<file path="config.mk">
export PLATFORM = asap7
export DESIGN_NAME = bin2bcd_arbiter
export DESIGN_NICKNAME = d
export VERILOG_FILES = /design/src/rtl/bcd_pkg.sv /design/src/rtl/bin2bcd.sv /design/src/rtl/rr_arbiter.sv /design/src/rtl/bin2bcd_arbiter.sv
export SDC_FILE = /design/constraint.sdc
export NUM_CORES = 1
export LEC_CHECK = 0
export BUFFER_PORTS_ARGS = -buffer_cell BUFx2_ASAP7_75t_R
export CAP_MARGIN = 20
export CORE_ASPECT_RATIO = 0.6
export CORE_MARGIN = 1
export CORE_UTILIZATION = 40
export CORNER = TC
export DETAILED_ROUTE_END_ITERATION = 8
export MAX_ROUTING_LAYER = M5
export PLACE_DENSITY = 0.61
export SYNTH_ARGS = -nofsm -noshare
export SYNTH_HDL_FRONTEND = slang
export SYNTH_SLANG_ARGS = --single-unit
</file>
<file path="constraint.sdc">
# times in ps, capacitances in fF
create_clock -name clk -period 608 [get_ports clk]
set_clock_uncertainty 15 [all_clocks]
set_input_delay 60.8 -clock clk [delete_from_list [all_inputs] [get_ports clk]]
set_output_delay 60.8 -clock clk [all_outputs]
set_load 5 [all_outputs]
</file>
<file path="src/rtl/bcd_pkg.sv">
// Shared definitions for the bin2bcd arbiter slice.
//   arb_state_t : arbiter FSM encoding (also exported on the debug port)
//   BCD_W       : width of a 4-digit packed BCD result
//   W_MAX       : widest binary word whose value always fits in 4 BCD digits
//   add3_digit  : double-dabble digit correction step
package bcd_pkg;

    typedef enum logic [1:0] {
        IDLE  = 2'd0,
        START = 2'd1,
        WAIT  = 2'd2,
        RESP  = 2'd3
    } arb_state_t;

    localparam int BCD_W = 16;
    localparam int W_MAX = 13;

    // A digit of 5 or more would overflow past 9 when doubled by the next
    // shift, so it is pre-biased by 3 to carry into the next digit instead.
    function automatic logic [3:0] add3_digit(input logic [3:0] d);
        return (d >= 4'd5) ? d + 4'd3 : d;
    endfunction

endpackage

</file>
<file path="src/rtl/bin2bcd.sv">
// Iterative double-dabble binary to BCD converter.
// One bit of the input word is shifted in per cycle, so a conversion takes
// W cycles after start, and done_tick follows in the next cycle.
//   clk, reset : clock, asynchronous active-high reset
//   start      : begin a conversion of bin (accepted only while ready)
//   bin        : binary word, W bits (W <= W_MAX)
//   ready      : converter idle, start will be accepted
//   done_tick  : one-cycle pulse, bcd holds the finished result
//   bcd        : 4-digit packed BCD result, MS digit in [15:12]
module bin2bcd
    import bcd_pkg::*;
#(
    parameter int W = 8
) (
    input  logic             clk,
    input  logic             reset,
    input  logic             start,
    input  logic [W-1:0]     bin,
    output logic             ready,
    output logic             done_tick,
    output logic [BCD_W-1:0] bcd
);

    localparam int CW = $clog2(W + 1);

    logic             running;
    logic [CW-1:0]    cnt;
    logic [W-1:0]     sh;
    logic [BCD_W-1:0] acc;
    logic [BCD_W-1:0] adj;
    logic             done_r;

    always_comb begin
        adj = {add3_digit(acc[15:12]), add3_digit(acc[11:8]),
               add3_digit(acc[7:4]),   add3_digit(acc[3:0])};
    end

    always_ff @(posedge clk or posedge reset) begin
        if (reset) begin
            running <= 1'b0;
            cnt     <= '0;
            sh      <= '0;
            acc     <= '0;
            done_r  <= 1'b0;
        end else begin
            done_r <= 1'b0;
            if (!running) begin
                if (start) begin
                    running <= 1'b1;
                    cnt     <= '0;
                    sh      <= bin;
                    acc     <= '0;
                end
            end else begin
                acc <= {adj[BCD_W-2:0], sh[W-1]};
                sh  <= sh << 1;
                cnt <= cnt + CW'(1);
                if (cnt == CW'(W - 1)) begin
                    running <= 1'b0;
                    done_r  <= 1'b1;
                end
            end
        end
    end

    assign ready     = !running;
    assign done_tick = done_r;
    assign bcd       = acc;

endmodule

</file>
<file path="src/rtl/rr_arbiter.sv">
// Combinational round-robin arbiter.
// Searches req starting at index ptr and wrapping modulo N; the first set
// bit wins. The pointer itself is held by the parent.
//   req    : N request bits
//   ptr    : search start index
//   en     : when low no grant is produced
//   gnt    : one-hot grant (all zero when no grant)
//   gnt_id : encoded index of the granted requester (0 when no grant)
module rr_arbiter #(
    parameter  int N   = 4,
    localparam int IDW = $clog2(N)
) (
    input  logic [N-1:0]   req,
    input  logic [IDW-1:0] ptr,
    input  logic           en,
    output logic [N-1:0]   gnt,
    output logic [IDW-1:0] gnt_id
);

    logic found;
    int   idx;

    always_comb begin
        gnt    = '0;
        gnt_id = '0;
        found  = 1'b0;
        idx    = 0;
        for (int i = 0; i < N; i++) begin
            idx = int'(ptr) + i;
            if (idx >= N) begin
                idx = idx - N;
            end
            if (en && !found && req[idx]) begin
                found    = 1'b1;
                gnt[idx] = 1'b1;
                gnt_id   = IDW'(idx);
            end
        end
    end

endmodule

</file>
<file path="src/rtl/bin2bcd_arbiter.sv">
// Round-robin front end sharing one bin2bcd converter among N requesters.
//
// Handshake: a requester holds req_valid[i] high with req_bin stable until
// it sees req_ready[i] high in the same cycle; the transfer happens on that
// rising edge. req_ready is one-hot, only ever asserted in IDLE while the
// converter is ready, and is combinational from req_valid/ptr/state.
// The result is presented by a one-cycle rsp_valid pulse with no
// back-pressure; rsp_id/rsp_bcd hold until the next result is captured.
//
//   clk, reset     : clock, asynchronous active-high reset (also resets converter)
//   req_valid      : N pending-request bits
//   req_bin        : N flattened W-bit words, requester i at [i*W +: W]
//   req_ready      : one-hot grant
//   rsp_valid      : one-cycle result pulse
//   rsp_id         : index of the requester owning the result
//   rsp_bcd        : 4-digit BCD result
//   busy           : high whenever the FSM is not in IDLE
//   conv_count     : completed conversions, wraps at 16 bits
//   cnt_preset     : load conv_count from cnt_preset_val (bring-up/debug hook)
//   cnt_preset_val : value loaded by cnt_preset
//   state_dbg      : current FSM state
module bin2bcd_arbiter
    import bcd_pkg::*;
#(
    parameter  int N   = 4,
    parameter  int W   = 8,
    localparam int IDW = $clog2(N)
) (
    input  logic             clk,
    input  logic             reset,
    input  logic [N-1:0]     req_valid,
    input  logic [N*W-1:0]   req_bin,
    input  logic             cnt_preset,
    input  logic [15:0]      cnt_preset_val,
    output logic [N-1:0]     req_ready,
    output logic             rsp_valid,
    output logic [IDW-1:0]   rsp_id,
    output logic [BCD_W-1:0] rsp_bcd,
    output logic             busy,
    output logic [15:0]      conv_count,
    output arb_state_t       state_dbg
);

    arb_state_t       state;
    arb_state_t       state_nxt;
    logic [IDW-1:0]   ptr;
    logic [W-1:0]     bin_q;
    logic [IDW-1:0]   id_q;

    logic             conv_start;
    logic             conv_ready;
    logic             conv_done;
    logic [BCD_W-1:0] conv_bcd;

    logic             arb_en;
    logic [N-1:0]     arb_gnt;
    logic [IDW-1:0]   arb_id;
    logic             hs;

    // Gating on reset keeps req_ready low during reset even though the
    // state register already reads IDLE.
    assign arb_en = (state == IDLE) && conv_ready && !reset;

    rr_arbiter #(.N(N)) u_arb (
        .req    (req_valid),
        .ptr    (ptr),
        .en     (arb_en),
        .gnt    (arb_gnt),
        .gnt_id (arb_id)
    );

    // The arbiter only grants valid requesters, so any grant is a transfer.
    assign hs        = |arb_gnt;
    assign req_ready = arb_gnt;

    assign conv_start = (state == START);

    bin2bcd #(.W(W)) u_conv (
        .clk       (clk),
        .reset     (reset),
        .start     (conv_start),
        .bin       (bin_q),
        .ready     (conv_ready),
        .done_tick (conv_done),
        .bcd       (conv_bcd)
    );

    always_comb begin
        state_nxt = state;
        case (state)
            IDLE:    if (hs) state_nxt = START;
            START:   state_nxt = WAIT;
            WAIT:    if (conv_done) state_nxt = RESP;
            RESP:    state_nxt = IDLE;
            default: state_nxt = IDLE;
        endcase
    end

    always_ff @(posedge clk or posedge reset) begin
        if (reset) begin
            state      <= IDLE;
            ptr        <= '0;
            bin_q      <= '0;
            id_q       <= '0;
            rsp_id     <= '0;
            rsp_bcd    <= '0;
            conv_count <= '0;
        end else begin
            state <= state_nxt;
            if (hs) begin
                bin_q <= req_bin[arb_id*W +: W];
                id_q  <= arb_id;
                ptr   <= (arb_id == IDW'(N - 1)) ? '0 : arb_id + IDW'(1);
            end
            if (state == WAIT && conv_done) begin
                rsp_bcd <= conv_bcd;
                rsp_id  <= id_q;
            end
            if (cnt_preset) begin
                conv_count <= cnt_preset_val;
            end else if (state == WAIT && conv_done) begin
                conv_count <= conv_count + 16'd1;
            end
        end
    end

    // Decoded straight from the state register, so these behave as
    // registered outputs.
    assign rsp_valid = (state == RESP);
    assign busy      = (state != IDLE);
    assign state_dbg = state;

endmodule
</file>
<file path="asap7_excerpts/config.mk">
# Excerpt of asap7/config.mk
# A value set with ?= is a default, which the design's own settings replace.
export DONT_USE_CELLS          = *x1p*_ASAP7* *xp*_ASAP7*
export DONT_USE_CELLS          += SDF* ICG*
export IO_PLACER_H             ?= M4
export IO_PLACER_V             ?= M5
export PLACE_DENSITY ?= 0.60
export MIN_ROUTING_LAYER       ?= M2
export MIN_CLK_ROUTING_LAYER   ?= M4
export MAX_ROUTING_LAYER       ?= M7
</file>
<file path="asap7_excerpts/tech.lef">
# Excerpt of asap7/lef/asap7_tech_1x_201209.lef
LAYER M1
  TYPE ROUTING ;
  DIRECTION VERTICAL ;
  PITCH 0.036 ;
  WIDTH 0.018 ;
END M1
LAYER M2
  TYPE ROUTING ;
  DIRECTION HORIZONTAL ;
  WIDTH 0.018 ;
  PITCH 0.045 0.036 ;
END M2
LAYER M3
  TYPE ROUTING ;
  DIRECTION VERTICAL ;
  PITCH 0.036 ;
  WIDTH 0.018 ;
END M3
LAYER M4
  TYPE ROUTING ;
  DIRECTION HORIZONTAL ;
  PITCH 0.048 ;
  WIDTH 0.024 ;
END M4
LAYER M5
  TYPE ROUTING ;
  DIRECTION VERTICAL ;
  PITCH 0.048 ;
  WIDTH 0.024 ;
END M5
LAYER M6
  TYPE ROUTING ;
  DIRECTION HORIZONTAL ;
  PITCH 0.064 ;
  WIDTH 0.032 ;
END M6
LAYER M7
  TYPE ROUTING ;
  DIRECTION VERTICAL ;
  PITCH 0.064 ;
  WIDTH 0.032 ;
  TYPE ROUTING ;
  DIRECTION VERTICAL ;
END M7
# Excerpt of asap7/lef/asap7sc7p5t_28_R_1x_220121a.lef
SITE asap7sc7p5t
  CLASS CORE ;
  SIZE 0.054 BY 0.270 ;
END asap7sc7p5t
</file>
<file path="asap7_excerpts/setRC.tcl">
# Excerpt of asap7/setRC.tcl
# Resistance in kohm and capacitance in fF, per um of wire. Final timing uses extracted values instead.
set_layer_rc -layer M2 -resistance 4.62311E-02 -capacitance 1.84542E-01
set_layer_rc -layer M3 -resistance 3.63251E-02 -capacitance 1.53955E-01
set_layer_rc -layer M4 -resistance 2.03083E-02 -capacitance 1.89434E-01
set_layer_rc -layer M5 -resistance 1.93005E-02 -capacitance 1.71593E-01
set_layer_rc -layer M6 -resistance 1.18619E-02 -capacitance 1.76146E-01
set_layer_rc -layer M7 -resistance 1.25311E-02 -capacitance 1.47030E-01
set_wire_rc -signal -resistance 3.23151E-02 -capacitance 1.73323E-01
set_wire_rc -clock -resistance 5.13971E-02 -capacitance 1.44549E-01
</file>
<file path="asap7_excerpts/cells.lib">
/* An excerpt, not the whole library; the values are those that the flow read. It holds, for a
   selection of cell families, the type with the most total area after synthesis (run 1). Some cells
   of the worst setup path after synthesis (run 1) are included. Some of that path's arcs have their
   delay table, with only the index points near the path's slews and loads. Where several tables fit
   an arc's edges, the slowest sets its delay; tables that set no delay on this path are left out.
   Units and nominal conditions, the same in each file, are given once. Other cells, attributes and
   tables are omitted. */
/* asap7/lib/NLDM/asap7sc7p5t_AO_RVT_TT_nldm_211120.lib.gz */
library (asap7sc7p5t_AO_RVT_TT_nldm_211120) {
  delay_model : table_lookup;
  capacitive_load_unit (1,ff);
  leakage_power_unit : "1pW";
  time_unit : "1ps";
  voltage_unit : "1V";
  nom_temperature : 25;
  nom_voltage : 0.7;
  operating_conditions (PVT_0P7V_25C) {
    process : 1;
    temperature : 25;
    voltage : 0.7;
  }
  lu_table_template (delay_template_7x7_x1) {
    variable_1 : input_net_transition;
    variable_2 : total_output_net_capacitance;
  }
  cell (AO21x1_ASAP7_75t_R) {
    area : 0.08748;
    leakage_power () {
      value : 121.333;
    }
    pin (Y) {
      direction : output;
      function : "(A1 * A2) + (B)";
      timing () {
        related_pin : "A2";
        timing_sense : positive_unate;
        timing_type : combinational;
        cell_fall (delay_template_7x7_x1) {
          index_1 ("20, 40, 80");
          index_2 ("0.72, 1.44");
          values ( \
            "23.3386, 26.3504", \
            "28.2761, 31.4172", \
            "35.1346, 38.3814" \
          );
        }
      }
    }
    pin (A1) {
      direction : input;
      capacitance : 0.556025;
    }
    pin (A2) {
      direction : input;
      capacitance : 0.57002;
    }
    pin (B) {
      direction : input;
      capacitance : 0.570737;
    }
  }
  cell (AOI211x1_ASAP7_75t_R) {
    area : 0.17496;
    pin (Y) {
      direction : output;
      function : "(!A1 * !B * !C) + (!A2 * !B * !C)";
      timing () {
        related_pin : "B";
        timing_sense : negative_unate;
        timing_type : combinational;
        when : "(!A1 * A2 * !C)";
        cell_fall (delay_template_7x7_x1) {
          index_1 ("10, 20");
          index_2 ("1.44, 2.88, 5.76");
          values ( \
            "12.3848, 17.1378, 26.5385", \
            "15.8496, 20.6216, 30.0194" \
          );
        }
      }
    }
    pin (A1) {
      direction : input;
      capacitance : 0.821352;
    }
    pin (A2) {
      direction : input;
      capacitance : 0.905058;
    }
    pin (B) {
      direction : input;
      capacitance : 0.880672;
    }
    pin (C) {
      direction : input;
      capacitance : 0.96419;
    }
  }
}
/* asap7/lib/NLDM/asap7sc7p5t_INVBUF_RVT_TT_nldm_220122.lib.gz */
library (asap7sc7p5t_INVBUF_RVT_TT_nldm_211120) {
  lu_table_template (delay_template_7x7_x1) {
    variable_1 : input_net_transition;
    variable_2 : total_output_net_capacitance;
  }
  cell (BUFx2_ASAP7_75t_R) {
    area : 0.0729;
    pin (Y) {
      direction : output;
      function : "A";
      timing () {
        related_pin : "A";
        timing_sense : positive_unate;
        timing_type : combinational;
        cell_fall (delay_template_7x7_x1) {
          index_1 ("10, 20, 40");
          index_2 ("2.88, 5.76");
          values ( \
            "23.2247, 28.4881", \
            "26.8191, 32.0155", \
            "33.4216, 38.7057" \
          );
        }
      }
    }
    pin (A) {
      direction : input;
      capacitance : 0.534279;
    }
  }
  cell (INVx1_ASAP7_75t_R) {
    area : 0.04374;
    leakage_power () {
      value : 51.1588;
    }
    pin (Y) {
      direction : output;
      function : "!A";
      timing () {
        related_pin : "A";
        timing_sense : negative_unate;
        timing_type : combinational;
        cell_rise (delay_template_7x7_x1) {
          index_1 ("5, 10");
          index_2 ("23.04, 46.08");
          values ( \
            "95.0852, 185.841", \
            "96.774, 187.526" \
          );
        }
      }
    }
    pin (A) {
      direction : input;
      capacitance : 0.619928;
    }
  }
}
/* asap7/lib/NLDM/asap7sc7p5t_OA_RVT_TT_nldm_211120.lib.gz */
library (asap7sc7p5t_OA_RVT_TT_nldm_211120) {
  lu_table_template (delay_template_7x7_x1) {
    variable_1 : input_net_transition;
    variable_2 : total_output_net_capacitance;
  }
  cell (OA21x2_ASAP7_75t_R) {
    area : 0.10206;
    leakage_power () {
      value : 177.822;
    }
    pin (Y) {
      direction : output;
      function : "(A1 * B) + (A2 * B)";
    }
    pin (A1) {
      direction : input;
      capacitance : 0.554684;
    }
    pin (A2) {
      direction : input;
      capacitance : 0.584891;
    }
    pin (B) {
      direction : input;
      capacitance : 0.572654;
    }
  }
  cell (OAI22x1_ASAP7_75t_R) {
    area : 0.1458;
    pin (Y) {
      direction : output;
      function : "(!A1 * !A2) + (!B1 * !B2)";
      timing () {
        related_pin : "B1";
        timing_sense : negative_unate;
        timing_type : combinational;
        when : "(A1 * A2 * !B2)";
        cell_rise (delay_template_7x7_x1) {
          index_1 ("10, 20");
          index_2 ("0.72, 1.44");
          values ( \
            "13.4976, 16.3431", \
            "16.0716, 18.9829" \
          );
        }
      }
    }
    pin (A1) {
      direction : input;
      capacitance : 1.07027;
    }
    pin (A2) {
      direction : input;
      capacitance : 1.2082;
    }
    pin (B1) {
      direction : input;
      capacitance : 0.978748;
    }
    pin (B2) {
      direction : input;
      capacitance : 1.12179;
    }
  }
}
/* asap7/lib/NLDM/asap7sc7p5t_SEQ_RVT_TT_nldm_220123.lib */
library (asap7sc7p5t_SEQ_RVT_TT_nldm_220123) {
  cell (DFFASRHQNx1_ASAP7_75t_R) {
    area : 0.37908;
    leakage_power () {
      value : 288.555;
    }
    pin (QN) {
      direction : output;
      function : "IQN";
    }
    pin (CLK) {
      direction : input;
      capacitance : 0.462899;
    }
    pin (D) {
      direction : input;
      capacitance : 0.561679;
    }
    pin (RESETN) {
      direction : input;
      capacitance : 0.73979;
    }
    pin (SETN) {
      direction : input;
      capacitance : 1.07945;
    }
    ff (IQN,IQNN) {
      clear : "!SETN";
      clocked_on : "CLK";
      next_state : "!D";
      preset : "!RESETN";
    }
  }
}
/* asap7/lib/NLDM/asap7sc7p5t_SIMPLE_RVT_TT_nldm_211120.lib.gz */
library (asap7sc7p5t_SIMPLE_RVT_TT_nldm_211120) {
  lu_table_template (delay_template_7x7_x1) {
    variable_1 : input_net_transition;
    variable_2 : total_output_net_capacitance;
  }
  cell (AND4x1_ASAP7_75t_R) {
    area : 0.10206;
    pin (Y) {
      direction : output;
      function : "(A * B * C * D)";
      timing () {
        related_pin : "D";
        timing_sense : positive_unate;
        timing_type : combinational;
        cell_rise (delay_template_7x7_x1) {
          index_1 ("160, 320");
          index_2 ("1.44, 2.88");
          values ( \
            "48.7929, 56.1568", \
            "57.1565, 64.9363" \
          );
        }
      }
    }
    pin (A) {
      direction : input;
      capacitance : 0.59462;
    }
    pin (B) {
      direction : input;
      capacitance : 0.552521;
    }
    pin (C) {
      direction : input;
      capacitance : 0.549304;
    }
    pin (D) {
      direction : input;
      capacitance : 0.567779;
    }
  }
  cell (AND5x1_ASAP7_75t_R) {
    area : 0.11664;
    pin (Y) {
      direction : output;
      function : "(A * B * C * D * E)";
      timing () {
        related_pin : "D";
        timing_sense : positive_unate;
        timing_type : combinational;
        cell_rise (delay_template_7x7_x1) {
          index_1 ("20, 40, 80");
          index_2 ("5.76, 11.52");
          values ( \
            "63.0427, 86.5839", \
            "66.12, 89.6583", \
            "71.088, 94.7693" \
          );
        }
      }
    }
    pin (A) {
      direction : input;
      capacitance : 0.515454;
    }
    pin (B) {
      direction : input;
      capacitance : 0.467662;
    }
    pin (C) {
      direction : input;
      capacitance : 0.466734;
    }
    pin (D) {
      direction : input;
      capacitance : 0.468173;
    }
    pin (E) {
      direction : input;
      capacitance : 0.505024;
    }
  }
}
</file>
# Word level (Yosys, flattened, before mapping)
# Cells that the tools add are included.
# classes
n_addsub	14
order_cmp	16
eq_ne	7
n_shift	1
n_mux	56
n_bitwise	3
n_reduce_logical	25
# op_table
cell	count
greater-or-equal comparator 32 x 1 -> 1 bit, second input constant	4
less-than comparator 32 x 4 -> 1 bit, second input constant	4
two-way mux 32 bit	4
greater-or-equal comparator 32 x 4 -> 1 bit, second input constant	3
subtractor 32 x 4 -> 32 bit, second input constant	3
two-way mux 16 bit	4
two-way mux 4 bit	9
indexed part select 32 x 6 -> 8 bit	1
two-way mux 1 bit	20
adder 16 x 1 -> 16 bit, second input constant	1
greater-or-equal comparator 4 x 3 -> 1 bit, second input constant	4
two-way mux 8 bit	2
logical AND 1 bit	14
two-way mux 2 bit	7
adder 4 x 2 -> 4 bit, second input constant	3
OR 4 bit	3
binary-select mux 1 bit (select 2 bit)	4
demux 1 bit (select 2 bit)	4
case mux 2 bit (4 select lines)	1
adder 2 x 2 -> 3 bit, second input constant	2
== test 2 bit, second input constant	3
nonzero test 2 bit	3
logical NOT 1 bit	5
adder 4 x 1 -> 4 bit, second input constant	1
other kinds (13)	13
# word_totals
register_bits	78
inputBits	55
output_inout_bits	42
elab_cells	134

# Depth between registers and ports, before layout
# Gate-level depths: netlist (run 1).
# depth
word_depth	22
depth_mapped	10
depth_no_buf	7

# Cells and area by module
# A second synthesis (run 1) with hierarchy kept.
# hier_totals
hier_cells	554
area_unflattened_um2	74.781
# modules_own_cells
module	n_inst	cells_per_inst	area_each_um2	seq_area_each_um2
bin2bcd_arbiter	1	324	42.078	18.196
bin2bcd	1	173	25.165	11.372
rr_arbiter	1	57	7.538	0.000

# Least setup slack after synthesis (run 1)
# Ideal clock, no wire load.
# synth_path
kind	input-to-reg
start	input reset
end	register bin_q[0]
setup_ps	21.4
arrival_ps	526.5
required_time_ps	571.6
path_slack_ps	45.1
stages	8
path_buffers	1
path_cell_list	INVx1 > AND4x1 > AND5x1 > AOI211x1 > BUFx2 > AO21x1 > OAI22x1 > AO221x1
# synth_via
elab_chain_len	17
word_cells_on_any_way	28
cone_classes	1 x shift; 11 x mux; 3 x bitwise; 13 x reduce/logical
# synth_rtl
item	line_no	rtl
from (decl)	bin2bcd_arbiter.sv:30	input logic reset,
logical NOT 1 bit (no line) *	-	
logical AND 1 bit *	bin2bcd_arbiter.sv:62	assign arb_en = (state == IDLE) && conv_ready && !reset;
logical AND 1 bit	rr_arbiter.sv:33	if (en && !found && req[idx]) begin
two-way mux 1 bit	rr_arbiter.sv:33	
logical NOT 1 bit	rr_arbiter.sv:33	
logical AND 1 bit (2 in a row)	rr_arbiter.sv:33	
two-way mux 1 bit	rr_arbiter.sv:33	
logical NOT 1 bit	rr_arbiter.sv:33	
logical AND 1 bit (2 in a row)	rr_arbiter.sv:33	
two-way mux 1 bit	rr_arbiter.sv:33	
logical NOT 1 bit	rr_arbiter.sv:33	
logical AND 1 bit (2 in a row)	rr_arbiter.sv:33	
two-way mux 2 bit / two-way mux 4 bit (equally long branches)	rr_arbiter.sv:33	
indexed part select 32 x 6 -> 8 bit / OR reduction 4 bit (equally long branches)	bin2bcd_arbiter.sv:111, bin2bcd_arbiter.sv:73	
to (signal assigned)	bin2bcd_arbiter.sv:111	bin_q <= req_bin[arb_id*W +: W];
to (decl)	bin2bcd_arbiter.sv:47	logic [W-1:0] bin_q;
# Every way passes the cells marked *; elsewhere a longest branch is shown, timed or not.
# A chain may end at the register's enable or synchronous reset.

# Worst setup path after layout (run 1)
# layout_path
start	register ptr[0]
end	output req_ready[2]
# layout_via
elab_chain_len	19
word_cells_on_any_way	67
cone_classes	7 x add/sub; 12 x order compare; 31 x mux; 3 x bitwise; 14 x reduce/logical
# layout_rtl
item	line_no	rtl
from (decl)	bin2bcd_arbiter.sv:46	logic [IDW-1:0] ptr;
from (signal assigned)	bin2bcd_arbiter.sv:113	ptr <= (arb_id == IDW'(N - 1)) ? '0 : arb_id + IDW'(1);
branches (longest 18 deep; another with subtractor 32 x 4 -> 32 bit)	-	
two-way mux 4 bit *	rr_arbiter.sv:33	
to (decl)	bin2bcd_arbiter.sv:35	output logic [N-1:0] req_ready,
# Mark *: on every way between the ends. The select of a mux whose other input is x is not followed.

# The excerpt's cells in the synthesized netlist (run 1)
# synth_cells_by_type
cell_type	count	total_area_um2
DFFASRHQNx1	78	29.568
AO21x1	55	4.811
OA21x2	39	3.980
INVx1	82	3.587
OAI22x1	23	3.353
BUFx2	29	2.114
AOI211x1	10	1.750
AND4x1	4	0.408
AND5x1	1	0.117
other types (27)	183	19.260
total	504	68.949

# Cell delays on the worst setup path before layout (run 1)
# Ideal clock, no wire load.
# synth_launch
kind	input-to-reg
port_arrival_ps	60.8
# synth_path_arcs
cell_type	pins	edge_in_out	in_slew_ps	output_load_fF	arc_delay_ps	t_out_ps
INVx1	A to Y	fall to rise	0.0	58.27	232.2	293.0
AND4x1	D to Y	rise to rise	508.6	1.81	69.2	362.1
AND5x1	D to Y	rise to rise	31.3	0.87	44.8	406.9
AOI211x1	B to Y	rise to fall	18.1	1.52	15.5	422.4
BUFx2	A to Y	fall to fall	34.8	5.68	36.8	459.2
AO21x1	A2 to Y	fall to fall	23.8	0.98	25.4	484.6
OAI22x1	B1 to Y	fall to rise	11.8	0.52	13.2	497.8
AO221x1	B1 to Y	rise to rise	26.7	0.56	28.7	526.5
# synth_path_end
arrival_ps	526.5
required_time_ps	571.6
path_slack_ps	45.1

==> run metrics, run 1 <==
number of buffer cells added on primary ports 96; count of maximum capacitance violations 0; crit path max fanout 20; worst IR drop on VDD 2.30 mV; clock tree buffer depth 2; final net count 720; Final Hold Fails 0; die area 231 um^2; r2r startpoint ptr[0]; largest area contributor in the netlist DFFASRHQNx1; wire length per cell 1.99 um; # clock sinks 78; YS warnings 1; Max Fclk 1.71 GHz; area of the core 169 um^2; die width 18.9 um; # rows 37; most frequent cells in the layout BUFx2 (100), INVx1 (81), DFFASRHQNx1 (78), TIEHIx1 (78), AO21x1 (55); drt pass-1 iters 4; Crit Path Class reg2out; Final Setup Violations 0; syn_area_per_cell 0.137 um^2; P_sw 321 uW; Clk Latency, worst-skew pair 64 ps; clk root buf BUFx4; Worst EP arrival 510 ps; global-route wire length before repair 2.38 mm; commonest non-fill, non-tap cell in the layout BUFx2; setup TNS 0 ps; slew of the pin with the lowest slew margin 255 ps; htree depth 3; share of cells above drive strength 1 34.1%; Post-CTS Setup Repair Bufs 0; Post-CTS Hold Buffers 3; Top-Level Pins 97; vias post-DR 5111; Final Wtd Congestion 0.602; Max-slew headroom 20.3%; Internal Pwr Total 424 uW; Startpoint Class register; post-synthesis cell area 68.9 um^2; synthesized flop and latch total 78; clock slew at reported path FFs 24 ps; DRT antenna net count 0; post-synth cell types 36; die height 12.2 um; Initial Util 40.8%; Hold Path Depth 3; CP Capture Type output port; Reg2Reg Depth 7; Leakage 54.2 nW; top-area cell type share of the netlist area 42.9%; unrepaired setup endpoints after global routing no; Hold/Removal Path Class in2reg; largest net degree at the start of global routing 67; CTS buffer count 9; Via density 6.89; number of fill cells 908; Placed Cells incl. Taps 724; period utilization 96.3%; final WL 1.47 mm; Antenna Diode Count 0; Hold EP bin_q[2]; dpl hpwl 1.11 mm; PwrDens 9150 nW/um^2; vias in the first global route 4696; sequential fraction of design power 36.7%; drc violations 0; required time worst endpoint 532 ps; reg-to-reg slack, setup 107 ps; Slew Limit Fails 0; Starting DRT DRC Count 158; Hold Crit Start req_bin[18]; GRT Total Usage 10.4%; Area contributors post-synth DFFASRHQNx1 (43%), AO21x1 (7.0%), OA21x2 (5.8%), INVx1 (5.2%), NAND2x1 (5.2%); Post-Syn Instances 504; worst reg2reg path endpoint bin_q[4]; combinational share of power 50.8%; GRT overflow 0; sequential element share of the synthesized area 42.9%; Sw Share 43.1%; status complete, no violations; Final min period 585 ps; post-cts gate resize count 0; clock power share 12.5%; final non-filler cell total 742; P&R area growth vs syn 17.9%; CTS tree built
-- state kept, by name (all words and copies together) (netlist names), 4 cells and up --
name,cells
bin_q,8
u_conv.sh,8
rsp_bcd,16
u_conv.bcd,16
conv_count,16
u_conv.cnt,4
-- logic make-up (layout without fill, tap and decap cells) --
family          count (synthesis)  after routing  synth area share [%]
compound gates                164            164                  27.2
simple gates                  127            127                  16.6
buf+inv                       116            203                  9.03
flops                          78             78                  42.9
xor+xnor                       18             18                  4.23
other cells                     1             78                0.0634
-- how the worst max path moves through the flow --
| stage | from | end | slack, ps | cells past startpoint |
|---|---|---|---|---|
| global route | ptr[0] | req_ready[2] | 1 | 9 |
| floorplan | reset | bin_q[0] | 45 | 8 |
| finish | ptr[0] | req_ready[2] | 23 | 9 |
| CTS | ptr[0] | req_ready[2] | 26 | 9 |
| global placement | ptr[0] | req_ready[2] | 108 | 9 |
| detailed placement | ptr[0] | req_ready[2] | 102 | 9 |
-- critical path, stage by stage (launching register included) --
cell and delay [ps]:
DFFASRHQNx1 126, INVx1 53, AND4x1 30, OR4x2 57, AOI22x1 18, BUFx3 33, NOR2x1 15, BUFx3 41
AND2x4 35, BUFx2 31
-- routing by layer --
| metal | track usage, % | wire length, um | up-vias |
|---|---|---|---|
| M3 | 13.7 | 630 | 324 |
| M6 | - | 0 | 0 |
| M1 | - | - | 1926 |
| M5 | 1.59 | 39 | 0 |
| M2 | 20.8 | 644 | 2810 |
| M7 | - | 0 | - |
| M4 | 3.17 | 159 | 51 |
-- power by group through the flow --
stage / Sequential (mW) / Clock [mW] / Combinational [mW]
after floorplan: 0.249 / 0 / 0.351
after global placement: 0.276 / 0 / 0.375
after detailed placement: 0.277 / 0 / 0.378
after CTS: 0.273 / 0.0947 / 0.380
after global routing: 0.278 / 0.100 / 0.398
final: 0.273 / 0.0927 / 0.378
-- Yosys cell counts --
cell and count:
BUFx2 29, OR4x1 3, AND5x1 1, AOI22x1 1, AND2x2 25, OR3x1 20, AND4x1 4, BUFx3 3
OA21x2 39, AOI221x1 3, OR2x2 6, AO21x1 55, INVx1 82, AO221x1 4, OR4x2 1, AO211x2 1
TIEHIx1 1, XNOR2x2 15, OR5x1 3, OAI22x1 23, BUFx6f 1, DFFASRHQNx1 78, AOI21x1 1, OAI21x1 9
OA211x2 15, INVx6 1, AO32x1 1, OA222x2 1, AO21x2 1, NOR2x1 14, NAND2x1 41, XOR2x2 1
AOI211x1 10, AND2x4 1, XNOR2x1 2, AND3x1 8
-- per-stage QoR --
step	setup slack, ps	util (%)	instance area (um^2)	power [mW]	hold WS [ps]
CTS	26.0	48.1	81.2	0.748	2.48
global route	1.41	48.2	81.3	0.776	0.253
global placement	108	47.1	79.5	0.651	41.9
floorplan	45.1	-	72.3	0.600	40.4
detailed placement	102	47.1	79.5	0.656	43.1
finish	22.7	48.2	81.3	0.744	3.76
-- area by class of cell --
type	count	area, um^2	share of cell area (%)
clock buffers	11	1.30	1.60
clock inverters	3	0.233	0.287
flip-flops and latches	78	29.6	36.4
multi-input cells	309	33.1	40.7
inverters	83	3.72	4.57
well taps	74	2.16	2.65
tie cells	78	3.41	4.20
repair buffers	106	7.81	9.61
No activity file was read; power rests on OpenSTA's default activity.
==> inputs of run 2 (changes only) <==
--- a/config.mk
+++ b/config.mk
@@ -12,8 +12,8 @@
 export CORE_UTILIZATION = 40
 export CORNER = TC
 export DETAILED_ROUTE_END_ITERATION = 8
-export MAX_ROUTING_LAYER = M5
 export PLACE_DENSITY = 0.61
+export SKIP_LAST_GASP = 1
 export SYNTH_ARGS = -nofsm -noshare
 export SYNTH_HDL_FRONTEND = slang
 export SYNTH_SLANG_ARGS = --single-unit
==> run 2 against run 1 <==
Hold slack improved by 0.32 ps. Fmax up 3.2%. Routed wire length rose by 2.3%. Critical path type unchanged. First-iteration DRC count fell by 5.1%.
==> run metrics, run 2 (synthesis gave the netlist of run 1 again) <==
status complete, no violations; r2r startpoint state_dbg[1]; Final Wtd Congestion 0.569; Max-slew headroom 21.8%; PwrDens 9220 nW/um^2; vias post-DR 5116; Crit Path Class reg2out; count of maximum capacitance violations 0; most frequent cells in the layout BUFx2 (99), INVx1 (81), DFFASRHQNx1 (78), TIEHIx1 (78), AO21x1 (55); GRT Total Usage 7.99%; Startpoint Class register; final WL 1.51 mm; die height 12.2 um; drc violations 0; required time worst endpoint 532 ps; global-route wire length before repair 2.39 mm; Leakage 54.4 nW; largest net degree at the start of global routing 67; clock slew at reported path FFs 25 ps; crit path max fanout 15; wire length per cell 2.03 um; commonest non-fill, non-tap cell in the layout BUFx2; clock tree buffer depth 2; Reg2Reg Depth 7; worst reg2reg path endpoint bin_q[5]; reg-to-reg slack, setup 124 ps; GRT overflow 0; cell area after layout 81.5 um^2; CP Capture Type output port; Area after DPL 79.5 um^2; Initial Util 40.8%; clk root buf BUFx4; # rows 37; Top-Level Pins 97; total power 752 uW; Antenna Diode Count 0; die width 18.9 um; final net count 720; htree depth 3; slew of the pin with the lowest slew margin 250 ps; Hold Crit Start req_bin[19]; Final Hold Slack 4.08 ps; Worst EP arrival 491 ps; Final Hold Fails 0; P&R area growth vs syn 18.2%; setup TNS 0 ps; Hold EP bin_q[3]; Final Worst Setup Slack 40.7 ps; number of fill cells 938; DP Worst Slack 98.1 ps; Via density 6.89; CTS buffer count 9; Slew Limit Fails 0; Hold Path Depth 3; vias in the first global route 4752; Hold/Removal Path Class in2reg; dpl hpwl 1.12 mm; worst IR drop on VDD 2.16 mV; die area 231 um^2; Starting DRT DRC Count 150; period utilization 93.3%; Clk Latency, worst-skew pair 65 ps; CTS tree built; Final min period 567 ps; area of the core 169 um^2; # clock sinks 78; Placed Cells incl. Taps 724; share of cells above drive strength 1 34.2%; unrepaired setup endpoints after global routing no; drt pass-1 iters 3; number of buffer cells added on primary ports 96; DRT antenna net count 0; Final Setup Violations 0; Final Util 48.3%; Max Fclk 1.76 GHz; final non-filler cell total 743
run 2: worst max-delay path by stage:
| stage | from | endpoint | slack [ps] | depth (start not counted) |
|---|---|---|---|---|
| after floorplan | reset | bin_q[0] | 45 | 8 |
| after global placement | ptr[0] | req_ready[2] | 108 | 9 |
| after detailed placement | ptr[0] | req_ready[2] | 98 | 9 |
| after CTS | ptr[0] | req_ready[2] | 23 | 9 |
| after global routing | ptr[1] | req_ready[2] | 21 | 9 |
| final | ptr[1] | req_ready[2] | 41 | 9 |
run 2: per-layer routing:
metal / vias up / wire length [um] / part of all wire (%) / GRT usage, %
M1: 1927 / - / - / -
M2: 2828 / 666 / 44 / 20.6
M3: 310 / 651 / 43 / 13.9
M4: 51 / 147 / 9.7 / 3.26
M5: 0 / 42 / 2.8 / 1.77
M6: 0 / 0 / 0 / 0
M7: - / 0 / 0 / 0
run 2: repair_timing:
action / 4_1_cts / 5_1_grt
endpoints found under the setup margin: 0 / 1
setup buffers: 0 / 1
hold buffers: 3 / 0
resized for setup: 0 / 0
hold endpoints to repair: 14 / 0
run 2: critical path, cell delays in order, from the launching register on:
cell and delay [ps]:
DFFASRHQNx1 96, INVx1 56, OA211x2 62, OA222x2 33, AOI22x1 15, BUFx3 33, NOR2x1 15, BUFx3 40
AND2x4 35, BUFx2 31
run 2: final cells by class:
| class | count | area, um^2 | area share, % |
|---|---|---|---|
| multi-input cells | 309 | 33.1 | 40.6 |
| tie cells | 78 | 3.41 | 4.19 |
| flip-flops and latches | 78 | 29.6 | 36.3 |
| well taps | 74 | 2.16 | 2.65 |
| clock inverters | 4 | 0.379 | 0.465 |
| clock buffers | 11 | 1.27 | 1.56 |
| inverters | 83 | 3.72 | 4.56 |
| repair buffers | 106 | 7.86 | 9.65 |
run 2: power by group:
part	internal (mW)	switching (mW)	total, mW
combinational	0.170	0.214	0.384
clock	0.0413	0.0556	0.0969
sequential	0.214	0.0568	0.271
==> inputs of run 3 (changes only) <==
--- a/config.mk
+++ b/config.mk
@@ -12,7 +12,7 @@
 export CORE_UTILIZATION = 40
 export CORNER = TC
 export DETAILED_ROUTE_END_ITERATION = 8
-export PLACE_DENSITY = 0.61
+export PLACE_DENSITY = 0.63
 export SKIP_LAST_GASP = 1
 export SYNTH_ARGS = -nofsm -noshare
 export SYNTH_HDL_FRONTEND = slang
==> constraint.sdc (replaced) <==
# times in ps, capacitances in fF
create_clock -name clk -period 460 [get_ports clk]
set_clock_uncertainty 15 [all_clocks]
set_input_delay 46 -clock clk [delete_from_list [all_inputs] [get_ports clk]]
set_output_delay 46 -clock clk [all_outputs]
set_load 5 [all_outputs]
==> run 3 against run 2 <==
The flow now finishes with violations (setup timing). First-iteration DRC count decreased by 23%. Routed wire length fell by 1.5%. Final area increased by 3.7%. Highest routed layer unchanged. Die area unchanged. Clock power is 23% higher. Total power grew 35%.
==> run metrics, run 3 (synthesis gave the netlist of run 1 again) <==
Placed Cells incl. Taps 730; M3 WL post-DR 641 um; period utilization 101%; M2 Wirelength 640 um; CP max stage delay 68 ps; combinational share of power 54.2%; Final Hold Fails 0; GRT overflow 0; die width 18.9 um; GRT Total Usage 7.85%; clock power share 11.7%; grt M3 use 13.7%; Hold/Removal Path Class in2reg; r2r startpoint state_dbg[0]; dpl hpwl 1.10 mm; count of maximum capacitance violations 0; Clk Latency, worst-skew pair 65 ps; Reg2Reg Depth 9; cell area after layout 84.5 um^2; crit path cell chain BUFx6f, BUFx3, NAND2x1, OA211x2, OA222x2, AOI22x1, BUFx3, OR2x2, AND2x2, BUFx2; vias post-DR 5292; setup TNS -7.36 ps; WL M4 165 um; global-route wire length before repair 2.36 mm; CTS buffer count 9; share of cells above drive strength 1 38.1%; number of buffer cells added on primary ports 96; drt pass-1 iters 3; GR Layer Usage M4 3.04%; worst IR drop on VDD 2.75 mV; P&R area growth vs syn 22.6%; clk root buf BUFx4; largest net degree at the start of global routing 70; crit path max fanout 13; Sw Share 43.5%; Final Setup Violations 2; CP Capture Type output port; unrepaired setup endpoints after global routing yes; final WL 1.49 mm; critical path's slowest cell DFFASRHQNx1; worst reg2reg path endpoint bin_q[2]; vias in the first global route 4826; final net count 759; failing checks setup timing; gr busiest metal M2; commonest non-fill, non-tap cell in the layout BUFx2; Hold Crit Start req_bin[14]; Final Worst Setup Slack -3.83 ps; Startpoint Class register; sequential fraction of design power 34.0%; Final Wtd Congestion 0.578; status finished with violations; most frequent cells in the layout BUFx2 (126), INVx1 (80), DFFASRHQNx1 (78), TIEHIx1 (78), AO21x1 (55); final non-filler cell total 783; CTS tree built; Starting DRT DRC Count 116; Hold EP bin_q[6]; reg-to-reg slack, setup 21 ps; GR Util M2 20.3%; P_sw 442 uW; Hold Path Depth 4; Leakage 57.9 nW; htree depth 3; Worst path most repeated cell BUFx3; clock tree buffer depth 2; slew of the pin with the lowest slew margin 251 ps; Internal Pwr Total 574 uW; Final min period 464 ps; Max Fclk 2.16 GHz; area of the core 169 um^2; DRT antenna net count 0; Area after DPL 80.0 um^2; Antenna Diode Count 0; clock slew at reported path FFs 26 ps; Initial Util 40.8%; required time worst endpoint 399 ps; # rows 37; wire length per cell 1.90 um; Slew Limit Fails 0; Worst EP arrival 403 ps; Top-Level Pins 97; # clock sinks 78; drc violations 0; Crit Path Class reg2out; Final Hold Slack 3.29 ps; die height 12.2 um; number of fill cells 917; PwrDens 12000 nW/um^2; die area 231 um^2; Max-slew headroom 21.6%; Via density 6.76
[run 3: cell type report]
cell class	count	area [um^2]	share of cell area, %
clock buffer	9	0.919	1.09
clock inverter	7	0.598	0.707
tap	74	2.16	2.55
tie	78	3.41	4.04
sequential	78	29.6	35.0
inverter	83	3.73	4.42
multi-input combinational	309	33.1	39.2
timing repair buffer	145	11.0	13.0
[run 3: routing by layer]
metal / part of all wire, % / up-vias
M3: 43 / 333
M1: - / 2006
M5: 2.6 / 0
M7: 0 / -
M6: 0 / 0
M2: 43 / 2902
M4: 11 / 51
[run 3: power groups by stage]
| stage | combinational [mW] | clock [mW] | sequential [mW] |
|---|---|---|---|
| 2_1_floorplan | 0.465 | 0 | 0.328 |
| 3_3_place_gp | 0.509 | 0 | 0.358 |
| 3_5_place_dp | 0.515 | 0 | 0.360 |
| 4_1_cts | 0.551 | 0.122 | 0.346 |
| 5_1_grt | 0.575 | 0.128 | 0.351 |
| 6_report | 0.551 | 0.119 | 0.346 |
[run 3: worst max-delay path, delay by kind of cell (launching register included)]
| family | cells | cell delay [ps] |
|---|---|---|
| buffers and inverters | 4 | 114 |
| DFF | 1 | 68 |
| AOI/OAI and AO/OA | 3 | 83 |
| and+or+nand+nor | 3 | 68 |
[run 3: repair_timing]
item                       4_1_cts  5_1_grt
pin swaps                        1        0
hold buffers                    29        1
setup buffers                    7        0
hold endpoints to repair        33        1
resized for setup                1        0
setup endpoints to repair        3        3
[run 3: how the worst max path moves through the flow]
stage               startpoint            to  slack (ps)
CTS                     ptr[0]  req_ready[1]          -2
detailed placement      ptr[0]      bin_q[2]          20
global route            ptr[0]  req_ready[2]         -15
finish                  ptr[0]  req_ready[1]          -4
global placement        ptr[0]  req_ready[1]          32
floorplan                reset      bin_q[0]          41
[run 3: stage by stage]
stage               power, mW  utilization [%]  worst slack [ps]
floorplan               0.793                -              40.8
global placement        0.868             47.4              32.1
global route             1.05             50.1             -14.9
CTS                      1.02             50.0             -1.85
finish                   1.02             50.1             -3.83
detailed placement      0.875             47.4              20.0
